This design was run with modified .lib files in place of the original ASAP7 PDK's. Gate delays, capacitances and power were changed (see the excerpt below), so these are not the results of the original ASAP7. The PDK's .lef, .gds and wire RC files are unchanged.

### src/rtl/residue_mac_if.sv
// Valid/ready operand stream and frame-result stream for residue_mac.
// master drives operands and out_ready; slave is the MAC stage.
interface residue_mac_if #(
    parameter int unsigned P = 64
);
    localparam int unsigned DELTA = $clog2(P);

    logic             in_valid;
    logic             in_ready;
    logic [DELTA-1:0] in_a;
    logic [DELTA-1:0] in_b;
    logic             in_last;
    logic             out_valid;
    logic             out_ready;
    logic [DELTA-1:0] out_vec;
    logic             err;

    modport master (
        output in_valid,
        input  in_ready,
        output in_a,
        output in_b,
        output in_last,
        input  out_valid,
        output out_ready,
        input  out_vec,
        input  err
    );

    modport slave (
        input  in_valid,
        output in_ready,
        input  in_a,
        input  in_b,
        input  in_last,
        output out_valid,
        input  out_ready,
        output out_vec,
        output err
    );
endinterface

### src/rtl/residue_mac.sv
// Sequential mod-P multiply-accumulate over framed residue pairs (MSB-first shift-add multiply).
// Optional operand range check and sticky err enabled by RESIDUE_MAC_RANGE_CHECK_EN.
module residue_mac #(
    parameter int unsigned P = 64
) (
    input logic           clk,
    input logic           rst_n,
    residue_mac_if.slave  bus
);
    localparam int unsigned DELTA = $clog2(P);
    localparam int unsigned CW    = (DELTA > 1) ? $clog2(DELTA) : 1;
    localparam logic [DELTA:0] PW = (DELTA + 1)'(P);

    typedef enum logic [1:0] {StIdle, StMul, StAcc, StDone} state_e;

    state_e           state_q, state_d;
    logic [DELTA-1:0] a_q, a_d;
    logic [DELTA-1:0] b_q, b_d;
    logic             last_q, last_d;
    logic [DELTA-1:0] prod_q, prod_d;
    logic [DELTA-1:0] acc_q, acc_d;
    logic [CW-1:0]    cnt_q, cnt_d;

    logic [DELTA-1:0] a_in, b_in;
    logic [DELTA:0]   mul_dbl, mul_sum, acc_sum;
    logic [DELTA-1:0] prod_next, acc_next;

`ifdef RESIDUE_MAC_RANGE_CHECK_EN
    logic err_q, err_d;
    logic a_bad, b_bad;

    // A DELTA-bit value is below 2P, so one conditional subtract reduces it exactly.
    always_comb begin
        a_bad = ({1'b0, bus.in_a} >= PW);
        b_bad = ({1'b0, bus.in_b} >= PW);
        a_in  = a_bad ? DELTA'({1'b0, bus.in_a} - PW) : bus.in_a;
        b_in  = b_bad ? DELTA'({1'b0, bus.in_b} - PW) : bus.in_b;
    end
`else
    always_comb begin
        a_in = bus.in_a;
        b_in = bus.in_b;
    end
`endif

    // One multiplier step: double, reduce, conditionally add a, reduce.
    always_comb begin
        mul_dbl = {prod_q, 1'b0};
        if (mul_dbl >= PW) begin
            mul_dbl = mul_dbl - PW;
        end
        mul_sum = mul_dbl;
        if (b_q[cnt_q]) begin
            mul_sum = mul_dbl + {1'b0, a_q};
            if (mul_sum >= PW) begin
                mul_sum = mul_sum - PW;
            end
        end
        prod_next = mul_sum[DELTA-1:0];
    end

    always_comb begin
        acc_sum = {1'b0, acc_q} + {1'b0, prod_q};
        if (acc_sum >= PW) begin
            acc_sum = acc_sum - PW;
        end
        acc_next = acc_sum[DELTA-1:0];
    end

    always_comb begin
        state_d = state_q;
        a_d     = a_q;
        b_d     = b_q;
        last_d  = last_q;
        prod_d  = prod_q;
        acc_d   = acc_q;
        cnt_d   = cnt_q;
`ifdef RESIDUE_MAC_RANGE_CHECK_EN
        err_d   = err_q;
`endif
        unique case (state_q)
            StIdle: begin
                if (bus.in_valid) begin
                    state_d = StMul;
                    a_d     = a_in;
                    b_d     = b_in;
                    last_d  = bus.in_last;
                    prod_d  = '0;
                    cnt_d   = CW'(DELTA - 1);
`ifdef RESIDUE_MAC_RANGE_CHECK_EN
                    if (a_bad || b_bad) begin
                        err_d = 1'b1;
                    end
`endif
                end
            end
            StMul: begin
                prod_d = prod_next;
                cnt_d  = cnt_q - 1'b1;
                if (cnt_q == '0) begin
                    state_d = StAcc;
                end
            end
            StAcc: begin
                acc_d   = acc_next;
                state_d = last_q ? StDone : StIdle;
            end
            StDone: begin
                if (bus.out_ready) begin
                    state_d = StIdle;
                    acc_d   = '0;
`ifdef RESIDUE_MAC_RANGE_CHECK_EN
                    err_d   = 1'b0;
`endif
                end
            end
            default: state_d = StIdle;
        endcase
    end

    always_ff @(posedge clk or negedge rst_n) begin
        if (!rst_n) begin
            state_q <= StIdle;
            a_q     <= '0;
            b_q     <= '0;
            last_q  <= 1'b0;
            prod_q  <= '0;
            acc_q   <= '0;
            cnt_q   <= '0;
        end else begin
            state_q <= state_d;
            a_q     <= a_d;
            b_q     <= b_d;
            last_q  <= last_d;
            prod_q  <= prod_d;
            acc_q   <= acc_d;
            cnt_q   <= cnt_d;
        end
    end

`ifdef RESIDUE_MAC_RANGE_CHECK_EN
    always_ff @(posedge clk or negedge rst_n) begin
        if (!rst_n) begin
            err_q <= 1'b0;
        end else begin
            err_q <= err_d;
        end
    end

    assign bus.err = err_q;
`else
    assign bus.err = 1'b0;
`endif

    // Handshake outputs come straight from state, so no combinational input-to-output path.
    assign bus.in_ready  = (state_q == StIdle);
    assign bus.out_valid = (state_q == StDone);
    assign bus.out_vec   = (state_q == StDone) ? acc_q : '0;

endmodule

### src/flat_wrapper.sv
// flat-port wrapper written by rule: the top's interface ports become plain ports
module residue_mac_flat 
#(
    parameter int unsigned P = 64
)
  (clk, rst_n, bus_in_valid, bus_in_ready, bus_in_a, bus_in_b, bus_in_last, bus_out_valid, bus_out_ready, bus_out_vec, bus_err);
  residue_mac_if #(.P(P)) bus_i ();
  input logic clk;
  input logic rst_n;
  input wire logic [$bits(bus_i.in_valid)-1:0] bus_in_valid;
  output wire logic [$bits(bus_i.in_ready)-1:0] bus_in_ready;
  input wire logic [$bits(bus_i.in_a)-1:0] bus_in_a;
  input wire logic [$bits(bus_i.in_b)-1:0] bus_in_b;
  input wire logic [$bits(bus_i.in_last)-1:0] bus_in_last;
  output wire logic [$bits(bus_i.out_valid)-1:0] bus_out_valid;
  input wire logic [$bits(bus_i.out_ready)-1:0] bus_out_ready;
  output wire logic [$bits(bus_i.out_vec)-1:0] bus_out_vec;
  output wire logic [$bits(bus_i.err)-1:0] bus_err;
  assign bus_i.in_valid = bus_in_valid;
  assign bus_in_ready = bus_i.in_ready;
  assign bus_i.in_a = bus_in_a;
  assign bus_i.in_b = bus_in_b;
  assign bus_i.in_last = bus_in_last;
  assign bus_out_valid = bus_i.out_valid;
  assign bus_i.out_ready = bus_out_ready;
  assign bus_out_vec = bus_i.out_vec;
  assign bus_err = bus_i.err;
  residue_mac #(.P(P)) u_core (.clk(clk), .rst_n(rst_n), .bus(bus_i));
endmodule
### config.mk
export PLATFORM = asap7
export DESIGN_NAME = residue_mac_flat
export DESIGN_NICKNAME = d
export VERILOG_FILES = /design/src/rtl/residue_mac_if.sv /design/src/rtl/residue_mac.sv /design/src/flat_wrapper.sv
export SDC_FILE = /design/constraint.sdc
export NUM_CORES = 1
export LEC_CHECK = 0
export ABC_AREA = 1
export BUFFER_PORTS_ARGS = -buffer_cell BUFx3_ASAP7_75t_R
export CAP_MARGIN = 20
export CORE_UTILIZATION = 50
export CORNER = TC
export CTS_CLUSTER_DIAMETER = 20
export DETAILED_ROUTE_END_ITERATION = 8
export PLACE_DENSITY = 0.74
export RECOVER_POWER = 100
export SYNTH_ARGS = -nofsm -noshare
export SYNTH_HDL_FRONTEND = slang
export SYNTH_SLANG_ARGS = --single-unit
export TC_NLDM_LIB_FILES = /design/modified/asap7sc7p5t_AO_RVT_TT_nldm_211120.lib /design/modified/asap7sc7p5t_INVBUF_RVT_TT_nldm_220122.lib /design/modified/asap7sc7p5t_OA_RVT_TT_nldm_211120.lib /design/modified/asap7sc7p5t_SIMPLE_RVT_TT_nldm_211120.lib /design/modified/asap7sc7p5t_SEQ_RVT_TT_nldm_220123.lib
### constraint.sdc
# times in ps, capacitances in fF
create_clock -name clk -period 403 [get_ports clk]
set_input_delay 80.6 -clock clk [delete_from_list [all_inputs] [get_ports clk]]
set_output_delay 80.6 -clock clk [all_outputs]
set_load 2 [all_outputs]
### asap7_excerpts/config.mk
# Excerpt of asap7/config.mk
# The design's config.mk overrides what is set with ?=.
export DONT_USE_CELLS          = *x1p*_ASAP7* *xp*_ASAP7*
export DONT_USE_CELLS          += SDF* ICG*
export IO_PLACER_H             ?= M4
export IO_PLACER_V             ?= M5
export PLACE_DENSITY ?= 0.60
export MIN_ROUTING_LAYER       ?= M2
export MIN_CLK_ROUTING_LAYER   ?= M4
export MAX_ROUTING_LAYER       ?= M7
### asap7_excerpts/tech.lef
# Excerpt of asap7/lef/asap7_tech_1x_201209.lef
LAYER M2
  TYPE ROUTING ;
  DIRECTION HORIZONTAL ;
  WIDTH 0.018 ;
  PITCH 0.045 0.036 ;
END M2
LAYER M3
  TYPE ROUTING ;
  DIRECTION VERTICAL ;
  PITCH 0.036 ;
  WIDTH 0.018 ;
END M3
LAYER M4
  TYPE ROUTING ;
  DIRECTION HORIZONTAL ;
  PITCH 0.048 ;
  WIDTH 0.024 ;
END M4
LAYER M5
  TYPE ROUTING ;
  DIRECTION VERTICAL ;
  PITCH 0.048 ;
  WIDTH 0.024 ;
END M5
LAYER M6
  TYPE ROUTING ;
  DIRECTION HORIZONTAL ;
  PITCH 0.064 ;
  WIDTH 0.032 ;
END M6
LAYER M7
  TYPE ROUTING ;
  DIRECTION VERTICAL ;
  PITCH 0.064 ;
  WIDTH 0.032 ;
  TYPE ROUTING ;
  DIRECTION VERTICAL ;
END M7
# Excerpt of asap7/lef/asap7sc7p5t_28_R_1x_220121a.lef
SITE asap7sc7p5t
  CLASS CORE ;
  SIZE 0.054 BY 0.270 ;
END asap7sc7p5t
### asap7_excerpts/setRC.tcl
# Excerpt of asap7/setRC.tcl
# Resistance in kohm and capacitance in fF, per um of wire. Final timing uses extracted values instead.
set_layer_rc -layer M2 -resistance 4.62311E-02 -capacitance 1.84542E-01
set_layer_rc -layer M3 -resistance 3.63251E-02 -capacitance 1.53955E-01
set_layer_rc -layer M4 -resistance 2.03083E-02 -capacitance 1.89434E-01
set_layer_rc -layer M5 -resistance 1.93005E-02 -capacitance 1.71593E-01
set_layer_rc -layer M6 -resistance 1.18619E-02 -capacitance 1.76146E-01
set_layer_rc -layer M7 -resistance 1.25311E-02 -capacitance 1.47030E-01
set_wire_rc -signal -resistance 3.23151E-02 -capacitance 1.73323E-01
set_wire_rc -clock -resistance 5.13971E-02 -capacitance 1.44549E-01
### asap7_excerpts/modified/cells.lib
/* modified .lib (not the original values) */
/* An excerpt, not the whole library; the values are the modified ones that the flow read. Cells:
   for some kinds of gate, the type with the most total area after synthesis (run 1). It also covers
   part of the worst setup path after synthesis (run 1). Some of that path's arcs have their delay
   table, with only the index points near the path's slews and loads. Where several tables fit an
   arc's edges, the slowest sets its delay; tables that set no delay on this path are left out.
   Further tables are examples, with their first few index points only. Units and nominal
   conditions, the same in each file, are given once. Other cells, attributes and tables are
   omitted. */
/* /design/modified/asap7sc7p5t_AO_RVT_TT_nldm_211120.lib (modified) */
library (asap7sc7p5t_AO_RVT_TT_nldm_211120) {
  delay_model : table_lookup;
  capacitive_load_unit (1,ff);
  leakage_power_unit : "1pW";
  time_unit : "1ps";
  voltage_unit : "1V";
  nom_voltage : 0.7;
  lu_table_template (delay_template_7x7_x1) {
    variable_1 : input_net_transition;
    variable_2 : total_output_net_capacitance;
  }
  power_lut_template (power_template_7x7_x1) {
    variable_1 : input_transition_time;
    variable_2 : total_output_net_capacitance;
  }
  cell (AO21x1_ASAP7_75t_R) {
    area : 0.08748;
    leakage_power () {
      value : 86.1464;
    }
    pin (Y) {
      direction : output;
      function : "(A1 * A2) + (B)";
      max_capacitance : 46.08;
      timing () {
        related_pin : "A1";
        timing_sense : positive_unate;
        timing_type : combinational;
        cell_rise (delay_template_7x7_x1) {
          index_1 ("5, 10");
          index_2 ("0.72, 1.44");
          values ( \
            "16.3236, 19.5276", \
            "17.4083, 20.6107" \
          );
        }
      }
      internal_power () {
        related_pin : "B";
        when : "(!A1 * !A2)";
        rise_power (power_template_7x7_x1) {
          index_1 ("5, 10, 20");
          index_2 ("0.72, 1.44, 2.88");
          values ( \
            "0.16778, 0.174509, 0.180019", \
            "0.160874, 0.167223, 0.172935", \
            "0.154108, 0.159459, 0.166667" \
          );
        }
      }
    }
    pin (A1) {
      direction : input;
      capacitance : 0.783995;
    }
    pin (A2) {
      direction : input;
      capacitance : 0.803728;
    }
    pin (B) {
      direction : input;
      capacitance : 0.804739;
    }
  }
}
/* /design/modified/asap7sc7p5t_INVBUF_RVT_TT_nldm_220122.lib (modified) */
library (asap7sc7p5t_INVBUF_RVT_TT_nldm_211120) {
  lu_table_template (delay_template_7x7_x1) {
    variable_1 : input_net_transition;
    variable_2 : total_output_net_capacitance;
  }
  cell (BUFx6f_ASAP7_75t_R) {
    area : 0.1458;
    leakage_power () {
      value : 429.736;
    }
    pin (Y) {
      direction : output;
      function : "A";
      max_capacitance : 184.32;
      timing () {
        related_pin : "A";
        timing_sense : positive_unate;
        timing_type : combinational;
        cell_rise (delay_template_7x7_x1) {
          index_1 ("5, 10, 20");
          index_2 ("2.88, 5.76");
          values ( \
            "11.6042, 13.5172", \
            "12.9717, 14.8808", \
            "15.5831, 17.4844" \
          );
        }
      }
    }
    pin (A) {
      direction : input;
      capacitance : 1.37127;
    }
  }
  cell (INVx1_ASAP7_75t_R) {
    area : 0.04374;
    leakage_power () {
      value : 62.9253;
    }
    pin (Y) {
      direction : output;
      function : "!A";
      max_capacitance : 46.08;
      timing () {
        related_pin : "A";
        timing_sense : negative_unate;
        timing_type : combinational;
        cell_fall (delay_template_7x7_x1) {
          index_1 ("40, 80");
          index_2 ("1.44, 2.88, 5.76");
          values ( \
            "11.05, 15.2416, 21.7304", \
            "14.7051, 20.5819, 29.2283" \
          );
        }
      }
    }
    pin (A) {
      direction : input;
      capacitance : 0.880298;
    }
  }
}
/* /design/modified/asap7sc7p5t_OA_RVT_TT_nldm_211120.lib (modified) */
library (asap7sc7p5t_OA_RVT_TT_nldm_211120) {
  lu_table_template (delay_template_7x7_x1) {
    variable_1 : input_net_transition;
    variable_2 : total_output_net_capacitance;
  }
  cell (OA21x2_ASAP7_75t_R) {
    area : 0.10206;
    leakage_power () {
      value : 136.923;
    }
    pin (Y) {
      direction : output;
      function : "(A1 * B) + (A2 * B)";
      max_capacitance : 92.16;
      timing () {
        related_pin : "A1";
        timing_sense : positive_unate;
        timing_type : combinational;
        cell_rise (delay_template_7x7_x1) {
          index_1 ("5, 10");
          index_2 ("1.44, 2.88");
          values ( \
            "22.5073, 26.4426", \
            "24.1302, 28.0628" \
          );
        }
      }
    }
    pin (A1) {
      direction : input;
      capacitance : 0.698902;
    }
    pin (A2) {
      direction : input;
      capacitance : 0.736963;
    }
    pin (B) {
      direction : input;
      capacitance : 0.721544;
    }
  }
}
/* /design/modified/asap7sc7p5t_SIMPLE_RVT_TT_nldm_211120.lib (modified) */
library (asap7sc7p5t_SIMPLE_RVT_TT_nldm_211120) {
  lu_table_template (delay_template_7x7_x1) {
    variable_1 : input_net_transition;
    variable_2 : total_output_net_capacitance;
  }
  power_lut_template (power_template_7x7_x1) {
    variable_1 : input_transition_time;
    variable_2 : total_output_net_capacitance;
  }
  cell (AND2x2_ASAP7_75t_R) {
    area : 0.08748;
    leakage_power () {
      value : 145.292;
    }
    pin (Y) {
      direction : output;
      function : "(A * B)";
      max_capacitance : 92.16;
      timing () {
        related_pin : "B";
        timing_sense : positive_unate;
        timing_type : combinational;
        cell_rise (delay_template_7x7_x1) {
          index_1 ("10, 20");
          index_2 ("1.44, 2.88");
          values ( \
            "13.046, 15.2814", \
            "14.9359, 17.1547" \
          );
        }
      }
    }
    pin (A) {
      direction : input;
      capacitance : 0.608991;
    }
    pin (B) {
      direction : input;
      capacitance : 0.663166;
    }
  }
  cell (FAx1_ASAP7_75t_R) {
    area : 0.20412;
    leakage_power () {
      value : 205.823;
    }
    pin (CON) {
      direction : output;
      function : "(!A * !B) + (!A * !CI) + (!B * !CI)";
      max_capacitance : 46.08;
      timing () {
        related_pin : "A";
        timing_sense : negative_unate;
        timing_type : combinational;
        when : "(B * !CI)";
        cell_rise (delay_template_7x7_x1) {
          index_1 ("40, 80, 160");
          index_2 ("1.44, 2.88");
          values ( \
            "28.0731, 37.2158", \
            "35.0626, 45.3435", \
            "44.8373, 57.5757" \
          );
        }
      }
    }
    pin (SN) {
      direction : output;
      function : "(A * B * !CI) + (A * !B * CI) + (!A * B * CI) + (!A * !B * !CI)";
      max_capacitance : 46.08;
    }
    pin (A) {
      direction : input;
      capacitance : 1.95485;
    }
    pin (B) {
      direction : input;
      capacitance : 2.13648;
    }
    pin (CI) {
      direction : input;
      capacitance : 1.59907;
    }
  }
  cell (NAND2x1_ASAP7_75t_R) {
    area : 0.08748;
    leakage_power () {
      value : 74.8131;
    }
    pin (Y) {
      direction : output;
      function : "(!A) + (!B)";
      max_capacitance : 46.08;
      internal_power () {
        related_pin : "B";
        rise_power (power_template_7x7_x1) {
          index_1 ("5, 10");
          index_2 ("0.72, 1.44, 2.88");
          values ( \
            "0.222979, 0.231849, 0.239033", \
            "0.214207, 0.221157, 0.229195" \
          );
        }
      }
    }
    pin (A) {
      direction : input;
      capacitance : 1.02979;
    }
    pin (B) {
      direction : input;
      capacitance : 1.02994;
    }
  }
  cell (NAND2x2_ASAP7_75t_R) {
    area : 0.1458;
    pin (Y) {
      direction : output;
      function : "(!A) + (!B)";
      max_capacitance : 92.16;
      timing () {
        related_pin : "B";
        timing_sense : negative_unate;
        timing_type : combinational;
        cell_rise (delay_template_7x7_x1) {
          index_1 ("10, 20");
          index_2 ("1.44, 2.88");
          values ( \
            "7.2065, 9.34199", \
            "9.41556, 11.8435" \
          );
        }
      }
    }
    pin (A) {
      direction : input;
      capacitance : 1.99893;
    }
    pin (B) {
      direction : input;
      capacitance : 2.1211;
    }
  }
  cell (NOR2x1_ASAP7_75t_R) {
    area : 0.08748;
    leakage_power () {
      value : 62.3677;
    }
    pin (Y) {
      direction : output;
      function : "(!A * !B)";
      max_capacitance : 46.08;
      timing () {
        related_pin : "A";
        timing_sense : negative_unate;
        timing_type : combinational;
        cell_rise (delay_template_7x7_x1) {
          index_1 ("5, 10, 20");
          index_2 ("0.72, 1.44");
          values ( \
            "5.98252, 7.79102", \
            "6.95173, 8.77451", \
            "8.49057, 10.5189" \
          );
        }
      }
    }
    pin (A) {
      direction : input;
      capacitance : 1.44196;
    }
    pin (B) {
      direction : input;
      capacitance : 1.46474;
    }
  }
  cell (OR2x2_ASAP7_75t_R) {
    area : 0.08748;
    leakage_power () {
      value : 141.175;
    }
    pin (Y) {
      direction : output;
      function : "(A) + (B)";
      max_capacitance : 92.16;
      timing () {
        related_pin : "A";
        timing_sense : positive_unate;
        timing_type : combinational;
        cell_rise (delay_template_7x7_x1) {
          index_1 ("5, 10");
          index_2 ("1.44, 2.88, 5.76");
          values ( \
            "15.139, 17.8995, 22.8376", \
            "16.5825, 19.356, 24.2964" \
          );
        }
      }
    }
    pin (A) {
      direction : input;
      capacitance : 0.633396;
    }
    pin (B) {
      direction : input;
      capacitance : 0.650955;
    }
  }
  cell (TIEHIx1_ASAP7_75t_R) {
    area : 0.04374;
    leakage_power () {
      value : 0.911906;
    }
    pin (H) {
      direction : output;
      function : "1";
    }
  }
  cell (XOR2x2_ASAP7_75t_R) {
    area : 0.16038;
    leakage_power () {
      value : 157.935;
    }
    pin (Y) {
      direction : output;
      function : "(A * !B) + (!A * B)";
      max_capacitance : 92.16;
      timing () {
        related_pin : "A";
        timing_sense : positive_unate;
        timing_type : combinational;
        when : "!B";
        cell_rise (delay_template_7x7_x1) {
          index_1 ("10, 20, 40");
          index_2 ("1.44, 2.88");
          values ( \
            "15.085, 17.5144", \
            "16.4769, 18.8949", \
            "18.9833, 21.4365" \
          );
        }
      }
    }
    pin (A) {
      direction : input;
      capacitance : 1.0958;
    }
    pin (B) {
      direction : input;
      capacitance : 1.15672;
    }
  }
}
/* /design/modified/asap7sc7p5t_SEQ_RVT_TT_nldm_220123.lib (modified) */
library (asap7sc7p5t_SEQ_RVT_TT_nldm_220123) {
  lu_table_template (delay_template_7x7) {
    variable_1 : input_net_transition;
    variable_2 : total_output_net_capacitance;
  }
  power_lut_template (passive_power_template_7x1) {
    variable_1 : input_transition_time;
  }
  cell (DFFASRHQNx1_ASAP7_75t_R) {
    area : 0.37908;
    leakage_power () {
      value : 216.416;
    }
    pin (QN) {
      direction : output;
      function : "IQN";
      max_capacitance : 46.08;
      timing () {
        related_pin : "CLK";
        timing_sense : non_unate;
        timing_type : rising_edge;
        cell_fall (delay_template_7x7) {
          index_1 ("5, 10");
          index_2 ("2.88, 5.76, 11.52");
          values ( \
            "63.1831, 75.8066, 96.1244", \
            "64.8087, 77.432, 97.7544" \
          );
        }
      }
    }
    pin (CLK) {
      direction : input;
      capacitance : 0.666575;
      internal_power () {
        when : "(!D * !RESETN * !SETN * !QN)";
        rise_power (passive_power_template_7x1) {
          index_1 ("5, 10");
          values ( \
            "0.424552, 0.419932" \
          );
        }
      }
    }
    pin (D) {
      direction : input;
      capacitance : 0.808818;
    }
    pin (RESETN) {
      direction : input;
      capacitance : 1.0653;
    }
    pin (SETN) {
      direction : input;
      capacitance : 1.55441;
    }
    ff (IQN,IQNN) {
      clear : "!SETN";
      clocked_on : "CLK";
      next_state : "!D";
      preset : "!RESETN";
    }
  }
}
The following results are with the modified .lib, not the original.
# Word level (Yosys, flattened, before mapping)

Cells that the tools add are included.
Widths: inputs -> output; s select.

Register bits: 30
Bits in latches: 0
Bits in writable memories: 0
Memory bits (read-only): 0
Output and inout bits: 9
Word-level logic and storage cells: 49
Memories kept: 0

Add/subtract/negate cells: 6
$mul: 0
Divide/modulo/power cells: 0
$lt $le $gt $ge: 4
Equal/unequal tests: 6
Shift operators: 0
Mux-type cells: 18
Bitwise logic cells: 0
Reductions and logical operators: 8

Operators by type and width:

| cell                | count |
|---|---|
| $mux 6              | 6 |
| $pmux 6 s2          | 2 |
| $ge 7x7->1 const B  | 3 |
| $sub 6x1->6 const B | 2 |
| $mux 2              | 4 |
| $pmux 2 s4          | 1 |
| $add 6x6->7         | 1 |
| $add 7x6->7         | 1 |
| $mux 7              | 1 |
| $sub 7x7->7 const B | 1 |
| $pmux 3 s2          | 1 |
| $reduce_and 2->1    | 3 |
| $eq 2x2->1 const B  | 2 |
| $lt 3x4->1 const B  | 1 |
| $ne 2x1->1 const B  | 2 |
| $reduce_bool 2->1   | 2 |
| $bmux 1 s3          | 1 |
| $logic_not 3->1     | 1 |
| $mux 3              | 1 |
| $reduce_and 3->1    | 1 |
| $sub 3x1->3 const B | 1 |
| $eq 2x1->1 const B  | 1 |
| $logic_not 2->1     | 1 |
| $ne 2x2->1 const B  | 1 |
| $mux 1              | 1 |

# Depth between registers and ports, before layout

Gate-level depths: netlist (run 1).

Word-level depth: 7
Gate-level depth with buffers: 12
Depth with buffers taken out: 12

# Least setup slack after synthesis (run 1)

Ideal clock, no wire load.

Kind: reg2reg
Start: reg u_core.prod_q[1]
End: reg u_core.prod_q[5]
Setup time: 17.7 ps
Arrival time: 207.2 ps
Data required time: 385.3 ps
Slack: 178.2 ps
Cell stages (with the launch flop): 12
Clock period less this slack: 224.8 ps
Cells stage by stage: DFFASRHQNx1 -> FAx1 -> INVx1 -> NAND2x1 -> AND2x2 -> NAND2x1 -> NAND2x1 -> XOR2x2 -> NAND2x1 -> NAND2x1 -> NAND2x1 -> NAND2x2

Cells in the longest elaborated chain, start to end: 7
Elaborated cells between the ends (all ways): 9
Those cells by class: 3 x add/sub; 2 x order compare; 4 x mux

RTL lines:

| element                                   | RTL line                             | text |
|---|---|---|
| start, declared                           | residue_mac.sv:20                    | `logic [DELTA-1:0] prod_q, prod_d;` |
| start signal, assigned                    | residue_mac.sv:135                   | `prod_q <= prod_d;` |
| $sub 7x7->7 or $ge 7x7->1 (tied branches) | residue_mac.sv:50, residue_mac.sv:49 |  |
| $mux 7 (*)                                | residue_mac.sv:49                    | `if (mul_dbl >= PW) begin` |
| $add 7x6->7                               | residue_mac.sv:54                    | `mul_sum = mul_dbl + {1'b0, a_q};` |
| $sub 6x1->6 or $ge 7x7->1 (tied branches) | residue_mac.sv:56, residue_mac.sv:55 |  |
| $mux 6                                    | residue_mac.sv:55                    | `if (mul_sum >= PW) begin` |
| $mux 6 (*)                                | residue_mac.sv:53                    | `if (b_q[cnt_q]) begin` |
| $pmux 6 s2 (*)                            | residue_mac.sv:81                    | `unique case (state_q)` |

Mark *: on every way between the ends. The rest lies on a longest branch, timed or not.
A chain may end at the register's enable or synchronous reset.

# Worst setup path in the final report (run 1)

Start: reg u_core.state_q[0]
End: out bus_out_vec[2]

Cells in the longest elaborated chain, start to end: 2

RTL lines:

| element                | RTL line           | text |
|---|---|---|
| start, declared        | residue_mac.sv:16  | `state_e state_q, state_d;` |
| start signal, assigned | residue_mac.sv:123 | `state_q <= StIdle;` |
| start signal, assigned | residue_mac.sv:131 | `state_q <= state_d;` |
| $eq 2x2->1             | residue_mac.sv:158 | `assign bus.out_vec = (state_q == StDone) ? acc_q : '0;` |
| $mux 6                 | residue_mac.sv:158 |  |
| end, declared          | flat_wrapper.sv:17 | `output wire logic [$bits(bus_i.out_vec)-1:0] bus_out_vec;` |

Every way passes these cells.

# Cells and area after synthesis (run 1), for the excerpt's cell types

Cells by type:

| cell                          | count | area of all instances (um^2) |
|---|---|---|
| DFFASRHQNx1                   | 30    | 11.372 |
| NAND2x1                       | 49    | 4.287 |
| AO21x1                        | 21    | 1.837 |
| NOR2x1                        | 17    | 1.487 |
| XOR2x2                        | 8     | 1.283 |
| INVx1                         | 28    | 1.225 |
| AND2x2                        | 12    | 1.050 |
| FAx1                          | 4     | 0.816 |
| NAND2x2                       | 4     | 0.583 |
| BUFx6f                        | 2     | 0.292 |
| OA21x2                        | 2     | 0.204 |
| OR2x2                         | 2     | 0.175 |
| TIEHIx1                       | 1     | 0.044 |
| types not in the excerpt (19) | 34    | 4.214 |
| all cells                     | 214   | 28.868 |

# Slew, load and delay along the worst setup path after synthesis (run 1)

Ideal clock, no wire load.

Kind: reg2reg
Clock arrival at the launching flip-flop: 0.0 ps

Arcs:

| cell        | arc     | edges      | input transition (ps) | load capacitance (fF) | arc delay (ps) | arrival at the output (ps) |
|---|---|---|---|---|---|---|
| DFFASRHQNx1 | CLK->QN | rise->fall | 0.0                   | 6.99                  | 78.5           | 78.5 |
| FAx1        | A->CON  | fall->rise | 60.2                  | 1.91                  | 34.8           | 113.3 |
| INVx1       | A->Y    | rise->fall | 47.3                  | 2.63                  | 15.4           | 128.7 |
| NAND2x1     | B->Y    | fall->rise | 17.4                  | 0.66                  | 8.6            | 137.3 |
| AND2x2      | B->Y    | rise->rise | 16.0                  | 1.03                  | 13.5           | 150.8 |
| NAND2x1     | B->Y    | rise->fall | 6.4                   | 1.03                  | 5.5            | 156.4 |
| NAND2x1     | B->Y    | fall->rise | 7.8                   | 1.00                  | 7.4            | 163.8 |
| XOR2x2      | A->Y    | rise->rise | 11.3                  | 1.03                  | 14.6           | 178.3 |
| NAND2x1     | B->Y    | rise->fall | 7.0                   | 1.03                  | 5.7            | 184.0 |
| NAND2x1     | B->Y    | fall->rise | 8.4                   | 1.03                  | 7.6            | 191.6 |
| NAND2x1     | B->Y    | rise->fall | 11.4                  | 2.12                  | 8.9            | 200.5 |
| NAND2x2     | B->Y    | fall->rise | 11.9                  | 0.81                  | 6.7            | 207.2 |

Arrival time: 207.2 ps
Data required time: 385.3 ps
Slack: 178.1 ps

The following results are with the modified .lib, not the original.
==> results.yml, run 1 <==
floorplan:
  die_x_um: 9.60
  fp.dieArea_um2: 92.1
  start_util: 0.524
  coreArea_um2: 55.1
  pin_count: 26
  die_h_um: 9.60
  rows: 27
worst_setup_path:
  worst-path-buf-inv: 1
  slowest_stage: "DFFASRHQNx1"
  crit_family: "flip-flops"
  slowest_delay_ps: 91
  path_cells: "NOR2x2, AND2x2, BUFx2"
  path_max_fanout: 8
  cp-end-kind: "output port"
  critPathLaunch: "u_core.state_q[0]"
  crit_arrival_ps: 189
  r2r_start: "u_core.state_q[0]"
  worst_ep_required_time_ps: 322
  cp-start-kind: "flip-flop"
  regToRegSetupSlack_ps: 143
  worstSetupPathType: "flip-flop to output port"
synthesis:
  yosysTopAreaCellShare: 0.394
  synthCells: 214
  synth-seq-area-share: 0.394
  synthDistinctLibCells: 32
  yosys_register_bits: 30
  synthTopCellsByArea: "DFFASRHQNx1, NAND2x1, AO21x1, NOR2x1, NAND3x1"
  ys_warn_count: 1
  yosys.area.top_type: "DFFASRHQNx1"
  syn_area_um2: 28.9
  avgSynthCellArea_um2: 0.135
timing:
  finClkSkew_ps: 4.51
  max_freq_mhz: 3700
  hold_viol: 0
  period_needed_ps: 270
  finalCritPeriodShare: 0.670
  setup_viol: 0
  slew_violations: 0
  finalSetupTns_ps: 0
  worst_slew_pin_slew_ps: 142
  slew_headroom: 0.558
  rsz0062_at_grt: "no"
final_layout:
  diodes: 0
  stdcell_area_um2: 33.4
  nets: 290
  syn_to_final_growth_pct: 15.8
  final_layout_size_suffix_gt1_frac: 0.244
routing:
  drt-total-wl_um: 405
  via_count: 1742
  drcViolationCount: 0
  wire_per_inst_um: 1.25
  drt_pass1_iterations: 2
  drt-initial-drc-count: 24
  dr_wl_m3_um: 196
  detail-route-antenna-nets: 0
  m2_length_um: 163
  route.m4.wl_um: 35
  viasPerCell: 5.38
status:
  outcome: "finished, final reports clean"
cts:
  cts_root_buffer: "BUFx2"
  cts.clk_slew.worst_paths_ps: 30
  htreeDepth: 2
  clockBufferDepth: 2
  tritoncts: "done"
  postCtsSetupBuffers: 0
  cts_hold_repair.buffers: 0
  cts_buffers: 5
  cts.sinks: 30
  clk_latency_ps: 43
  cts.repair.resized: 0
place:
  place_area_um2: 33.1
  port_buffers: 24
  place.gp.congestion: 0.504
  dp_hpwl_um: 322
global_routing:
  grtUsageTotal: 0.0620
  grt_pass1_vias: 1662
  grt.overflow.total: 0
  grt_pass1_wl_um: 709
  grt_max_degree: 31
pwr:
  vdd_drop_max_mv: 4.24
  cellPowerDensity_nw_per_um2: 22600
  p_leak_nw: 18.0
worst_hold_path:
  hp-class: "input port to flip-flop"
  hp-start: "bus_in_b[2]"
run:
  cap_violations: 0
Yosys cell counts, drive strengths merged:
library cell  count
OR2               2
AND2             13
TIEHI             1
NOR2             18
OR3               2
DFFASRHQN        30
FA                4
NAND3             8
INV              29
AO32              1
OR4               1
OA21              2
MAJ               1
XOR2              8
BUF               7
AND3              4
AO22              5
OAI21             1
NAND2            53
AOI21             1
AO21             22
TIELO             1
layout by cell type (no fill, tap or decap), types with 4 or more instances in the layout:
| cell | instances |
|---|---|
| INVx1 | 29 |
| NOR2x1 | 17 |
| TIEHIx1 | 30 |
| FAx1 | 4 |
| NAND2x1 | 51 |
| XOR2x2 | 8 |
| BUFx3 | 17 |
| NAND3x1 | 8 |
| AO21x1 | 21 |
| DFFASRHQNx1 | 30 |
| AND2x2 | 12 |
| AO22x1 | 4 |
| AND3x1 | 4 |
| BUFx2 | 15 |
sequential cells by signal, summed over array words and instances, names as in the netlist:
| register | flops |
|---|---|
| u_core.prod_q | 6 |
| u_core.last_q | 1 |
| u_core.b_q | 6 |
| u_core.cnt_q | 3 |
| u_core.a_q | 6 |
| u_core.state_q | 2 |
| u_core.acc_q | 6 |
layout make-up:
type,instances,area (µm²)
clock buffer,7,0.598
clock inverter,1,0.0583
multi-input combinational,146,15.1
sequential,30,11.4
tie,31,1.36
inverter,29,1.27
fill,327,21.7
tap,54,1.57
timing repair buffer,26,2.13
kinds of logic after synthesis:
family / after synthesis / synth area share
and+or+nand+nor: 101 / 0.339
buffers and inverters: 36 / 0.0768
AOI/OAI and AO/OA: 32 / 0.110
DFF: 30 / 0.394
xor gates and xnor gates: 8 / 0.0444
adders and majority gates: 5 / 0.0328
other: 2 / 0.00303
power breakdown:
part	switching [W]	leakage (nW)	internal, W
clock	0.0000395	0.743	0.0000393
combinational	0.000195	13.5	0.000204
sequential	0.0000575	3.75	0.000219
total	0.000292	18.0	0.000462
per-stage QoR:
stage,setup slack [ps],hold WS [ps],power (W),std cells,utilization
finish,133,50.3,0.000754,324,0.607
global route,126,47.2,0.000779,324,0.607
CTS,134,43.7,0.000767,324,0.612
detailed placement,159,68.0,0.000692,316,0.600
global placement,160,68.8,0.000688,316,0.600
floorplan,178,60.7,0.000669,243,-
per-layer routing:
| metal | global-route usage | up-vias | share of wire |
|---|---|---|---|
| M5 | 0.0205 | 0 | 0.025 |
| M7 | 0 | - | 0 |
| M3 | 0.122 | 64 | 0.48 |
| M2 | 0.132 | 936 | 0.40 |
| M4 | 0.0297 | 12 | 0.086 |
| M6 | 0 | 0 | 0 |
| M1 | - | 730 | - |
final timing paths:
kind,endpoint,cells past startpoint
max,bus_out_vec[2],3
min,u_core.b_q[2],2
max reg2reg,u_core.a_q[4],3
min reg2reg,u_core.cnt_q[1],1
max in group asynchronous,u_core.prod_q[0],1
min in group asynchronous,u_core.acc_q[3],1
Note: power is estimated with default switching activity, not from simulation.
==> run 2: changes to the inputs <==
--- a/config.mk
+++ b/config.mk
@@ -5,14 +5,14 @@
 export SDC_FILE = /design/constraint.sdc
 export NUM_CORES = 1
 export LEC_CHECK = 0
-export ABC_AREA = 1
+export ABC_AREA = 0
 export BUFFER_PORTS_ARGS = -buffer_cell BUFx3_ASAP7_75t_R
 export CAP_MARGIN = 20
 export CORE_UTILIZATION = 50
 export CORNER = TC
 export CTS_CLUSTER_DIAMETER = 20
 export DETAILED_ROUTE_END_ITERATION = 8
-export PLACE_DENSITY = 0.74
+export PLACE_DENSITY = 0.77
 export RECOVER_POWER = 100
 export SYNTH_ARGS = -nofsm -noshare
 export SYNTH_HDL_FRONTEND = slang
==> constraint.sdc (replaced) <==
# times in ps, capacitances in fF
create_clock -name clk -period 230 [get_ports clk]
set_input_delay 46 -clock clk [delete_from_list [all_inputs] [get_ports clk]]
set_output_delay 46 -clock clk [all_outputs]
set_load 2 [all_outputs]
The following results are with the modified .lib, not the original.
==> results.yml, run 2 <==
status:
  outcome: "finished with violations"
  violations: "negative setup slack"
place:
  port_buffers: 24
  place_area_um2: 32.6
  place.gp.congestion: 0.513
  dp_hpwl_um: 333
routing:
  viasPerCell: 5.75
  drt-initial-drc-count: 54
  drt-total-wl_um: 435
  drcViolationCount: 0
  via_count: 1833
  detail-route-antenna-nets: 0
  drt_pass1_iterations: 3
  wire_per_inst_um: 1.36
cts:
  cts.clk_slew.worst_paths_ps: 31
  clockBufferDepth: 2
  htreeDepth: 2
  clk_latency_ps: 43
  tritoncts: "done"
  cts_root_buffer: "BUFx2"
  cts.sinks: 30
  cts_buffers: 5
pwr:
  switching_power_w: 0.000490
  swShare: 0.348
  p_leak_nw: 22.2
  cellPowerDensity_nw_per_um2: 41600
  total_power_w: 0.00141
  p_clk_frac: 0.117
  pwr-share-comb: 0.566
  p_int_w: 0.000918
  vdd_drop_max_mv: 8.85
  p_seq_frac: 0.317
synthesis:
  yosysTopAreaCellShare: 0.428
  ys_warn_count: 1
  yosys_most_used_dff: "DFFASRHQNx1"
  synth_most_common_cell: "DFFASRHQNx1"
  yosys.area.top_type: "DFFASRHQNx1"
  synthDistinctLibCells: 34
  yosys_register_bits: 30
  synthCells: 186
  synth-seq-area-share: 0.428
  synthTopCellsByArea: "DFFASRHQNx1, AO21x1, NOR2x1, FAx1, INVx1"
  syn_area_um2: 26.6
  avgSynthCellArea_um2: 0.143
  synthTopCellsByCount: "DFFASRHQNx1, AO21x1, NOR2x1, INVx1, NAND2x1"
  async_flop_share: 1.00
final_layout:
  final_layout_size_suffix_gt1_frac: 0.371
  diodes: 0
  syn_to_final_growth_pct: 27.1
  final_common_cell: "BUFx3"
  stdcell_area_um2: 33.8
  nets: 287
  final_cell_mix: "BUFx3, DFFASRHQNx1, TIEHIx1"
timing:
  finalSetupTns_ps: -54.5
  slew_headroom: 0.542
  slew_violations: 0
  rsz0062_at_grt: "yes"
  hold_viol: 0
  worst_slew_pin_slew_ps: 146
  finClkSkew_ps: 4.42
  setup_viol: 7
  period_needed_ps: 242
  setup_ws_ps: -11.8
  finalCritPeriodShare: 1.05
  max_freq_mhz: 4140
run:
  cap_violations: 0
worst_hold_path:
  hp-start: "bus_in_a[2]"
  hp-class: "input port to flip-flop"
  worstHoldEndpoint: "u_core.a_q[2]"
  whs_path_depth: 2
worst_setup_path:
  r2r-end: "u_core.prod_q[4]"
  crit_arrival_ps: 267
  r2r_start: "u_core.cnt_q[1]"
  worst_ep_required_time_ps: 256
  reg2reg_depth: 6
  cp-end-kind: "flip-flop"
  regToRegSetupSlack_ps: -12
  cp-start-kind: "flip-flop"
  path_max_fanout: 5
  worstSetupPathType: "flip-flop to flip-flop"
floorplan:
  rows: 26
  start_util: 0.524
  fp.dieArea_um2: 86.3
  pin_count: 26
  coreArea_um2: 50.8
  die_x_um: 9.29
  die_h_um: 9.29
global_routing:
  grt_max_degree: 31
  grt_pass1_wl_um: 742
  grt.overflow.total: 0
  grt_pass1_vias: 1734
  grtUsageTotal: 0.0668
==> run 2: changes by cell type after synthesis, sizes merged, moves of 5 or more <==
cell	before	now
AND2	13	6
AO22	5	0
BUF	7	14
INV	29	19
NAND2	53	9
NAND3	8	0
OAI22	0	5
OR2	2	7
XOR2	8	3
==> run 2: cell type report <==
class	count	area (µm²)
Fill cell	271	17.0
Inverter	19	0.846
Multi-Input combinational cell	122	13.0
Timing Repair Buffer	57	4.96
Clock buffer	8	0.802
Tap cell	52	1.52
Tie cell	31	1.36
Sequential cell	30	11.4
==> run 2: repair_timing <==
item | in CTS | in global routing
gates resized for setup | 1 | 2
setup endpoints to repair | 14 | 12
hold buffers | 0 | 0
pin swaps | 18 | 8
gates cloned | 1 | 0
hold endpoints to repair | 0 | 0
setup buffers | 3 | 1
==> run 2: stage by stage <==
stage	std cells	setup WS, ps	hold slack [ps]	util
finish	319	-11.8	16.6	0.666
global route	319	-16.8	13.1	0.666
CTS	318	-14.0	8.61	0.664
detailed placement	306	-16.9	60.7	0.641
global placement	306	-14.6	60.9	0.641
floorplan	215	-29.6	26.1	-
==> run 2: cell families after synthesis <==
family | Yosys count | share of synthesized area
and+or+nand+nor | 57 | 0.193
xor gates and xnor gates | 5 | 0.0307
DFF | 30 | 0.428
buffers and inverters | 33 | 0.0888
adders and majority gates | 6 | 0.0406
other | 2 | 0.00329
AOI/OAI and AO/OA | 53 | 0.216
==> run 2: how the worst max path moves through the flow <==
stage / from / end
3_5_place_dp: u_core.prod_q[0] / u_core.acc_q[4]
4_1_cts: u_core.prod_q[0] / u_core.prod_q[5]
2_1_floorplan: u_core.prod_q[1] / u_core.acc_q[4]
6_report: u_core.cnt_q[1] / u_core.prod_q[4]
5_1_grt: u_core.prod_q[0] / u_core.prod_q[5]
3_3_place_gp: u_core.prod_q[0] / u_core.acc_q[4]
==> run 2: worst max-delay path: stages (launching register included) <==
cell,delay [ps]
DFFASRHQNx1,73
OA211x2,49
OA21x2,33
BUFx6f,18
NOR2x2,12
OR3x1,14
AO32x1,23
==> run 2: power by group through the flow <==
stage / registers (W) / logic [W] / clock network (W)
6_report: 0.000446 / 0.000796 / 0.000165
5_1_grt: 0.000451 / 0.000824 / 0.000172
4_1_cts: 0.000447 / 0.000787 / 0.000165
3_5_place_dp: 0.000463 / 0.000753 / 0
3_3_place_gp: 0.000462 / 0.000747 / 0
2_1_floorplan: 0.000471 / 0.000598 / 0
==> run 2: layer usage <==
layer | wire, µm | GRT usage | vias up
M7 | 0 | 0 | -
M6 | 0 | 0 | 0
M5 | 8 | 0.0166 | 0
M4 | 46 | 0.0328 | 10
M3 | 222 | 0.134 | 90
M2 | 158 | 0.143 | 993
M1 | - | - | 740
==> run 3: changes to the inputs <==
--- a/config.mk
+++ b/config.mk
@@ -14,6 +14,7 @@
 export DETAILED_ROUTE_END_ITERATION = 8
 export PLACE_DENSITY = 0.77
 export RECOVER_POWER = 100
+export REMOVE_ABC_BUFFERS = 1
 export SYNTH_ARGS = -nofsm -noshare
 export SYNTH_HDL_FRONTEND = slang
 export SYNTH_SLANG_ARGS = --single-unit
The following results are with the modified .lib, not the original.
==> results.yml, run 3 (synthesis results as in run 2) <==
routing:
  wire_per_inst_um: 1.36
  drt-total-wl_um: 430
  m2_length_um: 166
  drt_pass1_iterations: 3
  drt-initial-drc-count: 48
  drcViolationCount: 0
  via_count: 1799
  dr_wl_m3_um: 216
  route.m4.wl_um: 37
  detail-route-antenna-nets: 0
  viasPerCell: 5.68
  top_layer_used: "M5"
worst_setup_path:
  reg2reg_depth: 7
  path_max_fanout: 5
  cp-end-kind: "flip-flop"
  crit_family: "compound AO/OA/AOI/OAI gates"
  path_cells: "BUFx3, NAND2x1, OA211x2, OA21x2, OR3x1, OA21x2, OAI22x1"
  crit_path_frequent_cell: "OA21x2"
  slowest_stage: "DFFASRHQNx1"
  worst-path-buf-inv: 1
  regToRegSetupSlack_ps: -14
  worstSetupPathType: "flip-flop to flip-flop"
  r2r-end: "u_core.prod_q[3]"
  r2r_start: "u_core.cnt_q[0]"
  cp-start-kind: "flip-flop"
  crit_arrival_ps: 267
  worst_ep_required_time_ps: 254
  slowest_delay_ps: 59
cts:
  clk_latency_ps: 42
  tritoncts: "done"
  cts_root_buffer: "BUFx2"
  cts.sinks: 30
  cts.clk_slew.worst_paths_ps: 27
  cts_buffers: 5
  htreeDepth: 2
  clockBufferDepth: 2
final_layout:
  final_common_cell: "BUFx3"
  nets: 286
  final_cell_mix: "BUFx3, DFFASRHQNx1, TIEHIx1"
  syn_to_final_growth_pct: 25.4
  seq_area_um2: 11.4
  diodes: 0
  n_fill_cell: 282
  layout.cells.non_filler: 317
  multi_input_area_um2: 12.8
  fin_util: 0.656
  stdcell_area_um2: 33.3
  final_layout_size_suffix_gt1_frac: 0.366
timing:
  finClkSkew_ps: 3.61
  period_needed_ps: 244
  max_freq_mhz: 4110
  worst_slew_pin_slew_ps: 153
  setup_ws_ps: -13.5
  hold_viol: 0
  slew_headroom: 0.522
  slew_violations: 0
  rsz0062_at_grt: "yes"
  finalCritPeriodShare: 1.06
  setup_viol: 7
place:
  dpl.cell_count: 307
  port_buffers: 24
  place.gp.congestion: 0.539
  place_area_um2: 32.7
  dp_hpwl_um: 345
  dp_slack_ps: -17.3
worst_hold_path:
  whs_path_depth: 2
  worstHoldEndpoint: "u_core.b_q[2]"
  hp-start: "bus_in_b[2]"
  hp-class: "input port to flip-flop"
global_routing:
  grt_max_degree: 31
  grtUsageTotal: 0.0689
  grt.overflow.total: 0
  grt_pass1_wl_um: 769
  grt_pass1_vias: 1828
pwr:
  pwr-share-comb: 0.577
  vdd_drop_max_mv: 7.16
  swShare: 0.352
  p_int_w: 0.000871
  p_seq_frac: 0.332
  p_clk_frac: 0.091
  p_leak_nw: 21.6
  cellPowerDensity_nw_per_um2: 40300
  switching_power_w: 0.000473
floorplan:
  coreArea_um2: 50.8
  fp.dieArea_um2: 86.3
  pin_count: 26
  die_h_um: 9.29
  die_x_um: 9.29
  start_util: 0.524
  rows: 26
status:
  outcome: "finished with violations"
  violations: "negative setup slack"
run:
  cap_violations: 0
==> run 3: changes by cell type in the layout (fill, tap and decap cells not counted), sizes merged <==
cell and delta:
BUF -1, NOR2 -1
==> run 3: through the flow <==
stage | hold WS, ps | setup TNS [ps] | power, W
final | 17.8 | -57.9 | 0.00134
after global routing | 15.5 | -95.1 | 0.00139
after CTS | 11.5 | -56.8 | 0.00136
after detailed placement | 61.2 | -60.4 | 0.00122
after global placement | 61.2 | -53.0 | 0.00122
after floorplan | 26.1 | -322 | 0.000995
==> run 3: worst max path at each step <==
stage                           startpoint               end  slack (ps)  cells after the start
final                      u_core.cnt_q[0]  u_core.prod_q[3]         -14                      7
after global placement    u_core.prod_q[0]   u_core.acc_q[4]         -15                      7
after global routing      u_core.prod_q[0]  u_core.prod_q[3]         -19                      8
after floorplan           u_core.prod_q[0]  u_core.prod_q[5]         -35                      8
after CTS                 u_core.prod_q[0]  u_core.prod_q[3]         -14                      8
after detailed placement  u_core.prod_q[0]  u_core.prod_q[5]         -17                      8
==> run 3: cell type report <==
type,instances,share of cell area
multi-input combinational,121,0.384
sequential,30,0.341
tie,31,0.0407
timing repair buffer,57,0.147
tap,52,0.0455
clock buffer,7,0.0162
inverter,19,0.0254
==> run 3: worst register-to-register path, stage by stage, from the launching register on <==
cell and delay (ps):
DFFASRHQNx1 59, BUFx3 21, NAND2x1 7, OA211x2 39, OA21x2 36, OR3x1 27, OA21x2 20, OAI22x1 17
==> run 3: timing repair <==
action | 4_1_cts | 5_1_grt
pin swaps | 17 | 9
hold buffers | 0 | 0
resized for setup | 2 | 0
setup endpoints to repair | 14 | 8
setup buffers | 3 | 0
==> run 3: per-layer routing <==
layer,GRT usage,vias to the layer above
M1,-,736
M2,0.145,980
M3,0.140,72
M4,0.0309,11
M5,0.0206,0
M6,0,0
M7,0,-
==> run 3: power groups by stage <==
| stage | clock, W | combinational (W) | sequential (W) |
|---|---|---|---|
| after floorplan | 0 | 0.000483 | 0.000512 |
| after global placement | 0 | 0.000755 | 0.000460 |
| after detailed placement | 0 | 0.000763 | 0.000461 |
| after CTS | 0.000123 | 0.000789 | 0.000447 |
| after global routing | 0.000128 | 0.000807 | 0.000451 |
| final | 0.000122 | 0.000776 | 0.000446 |
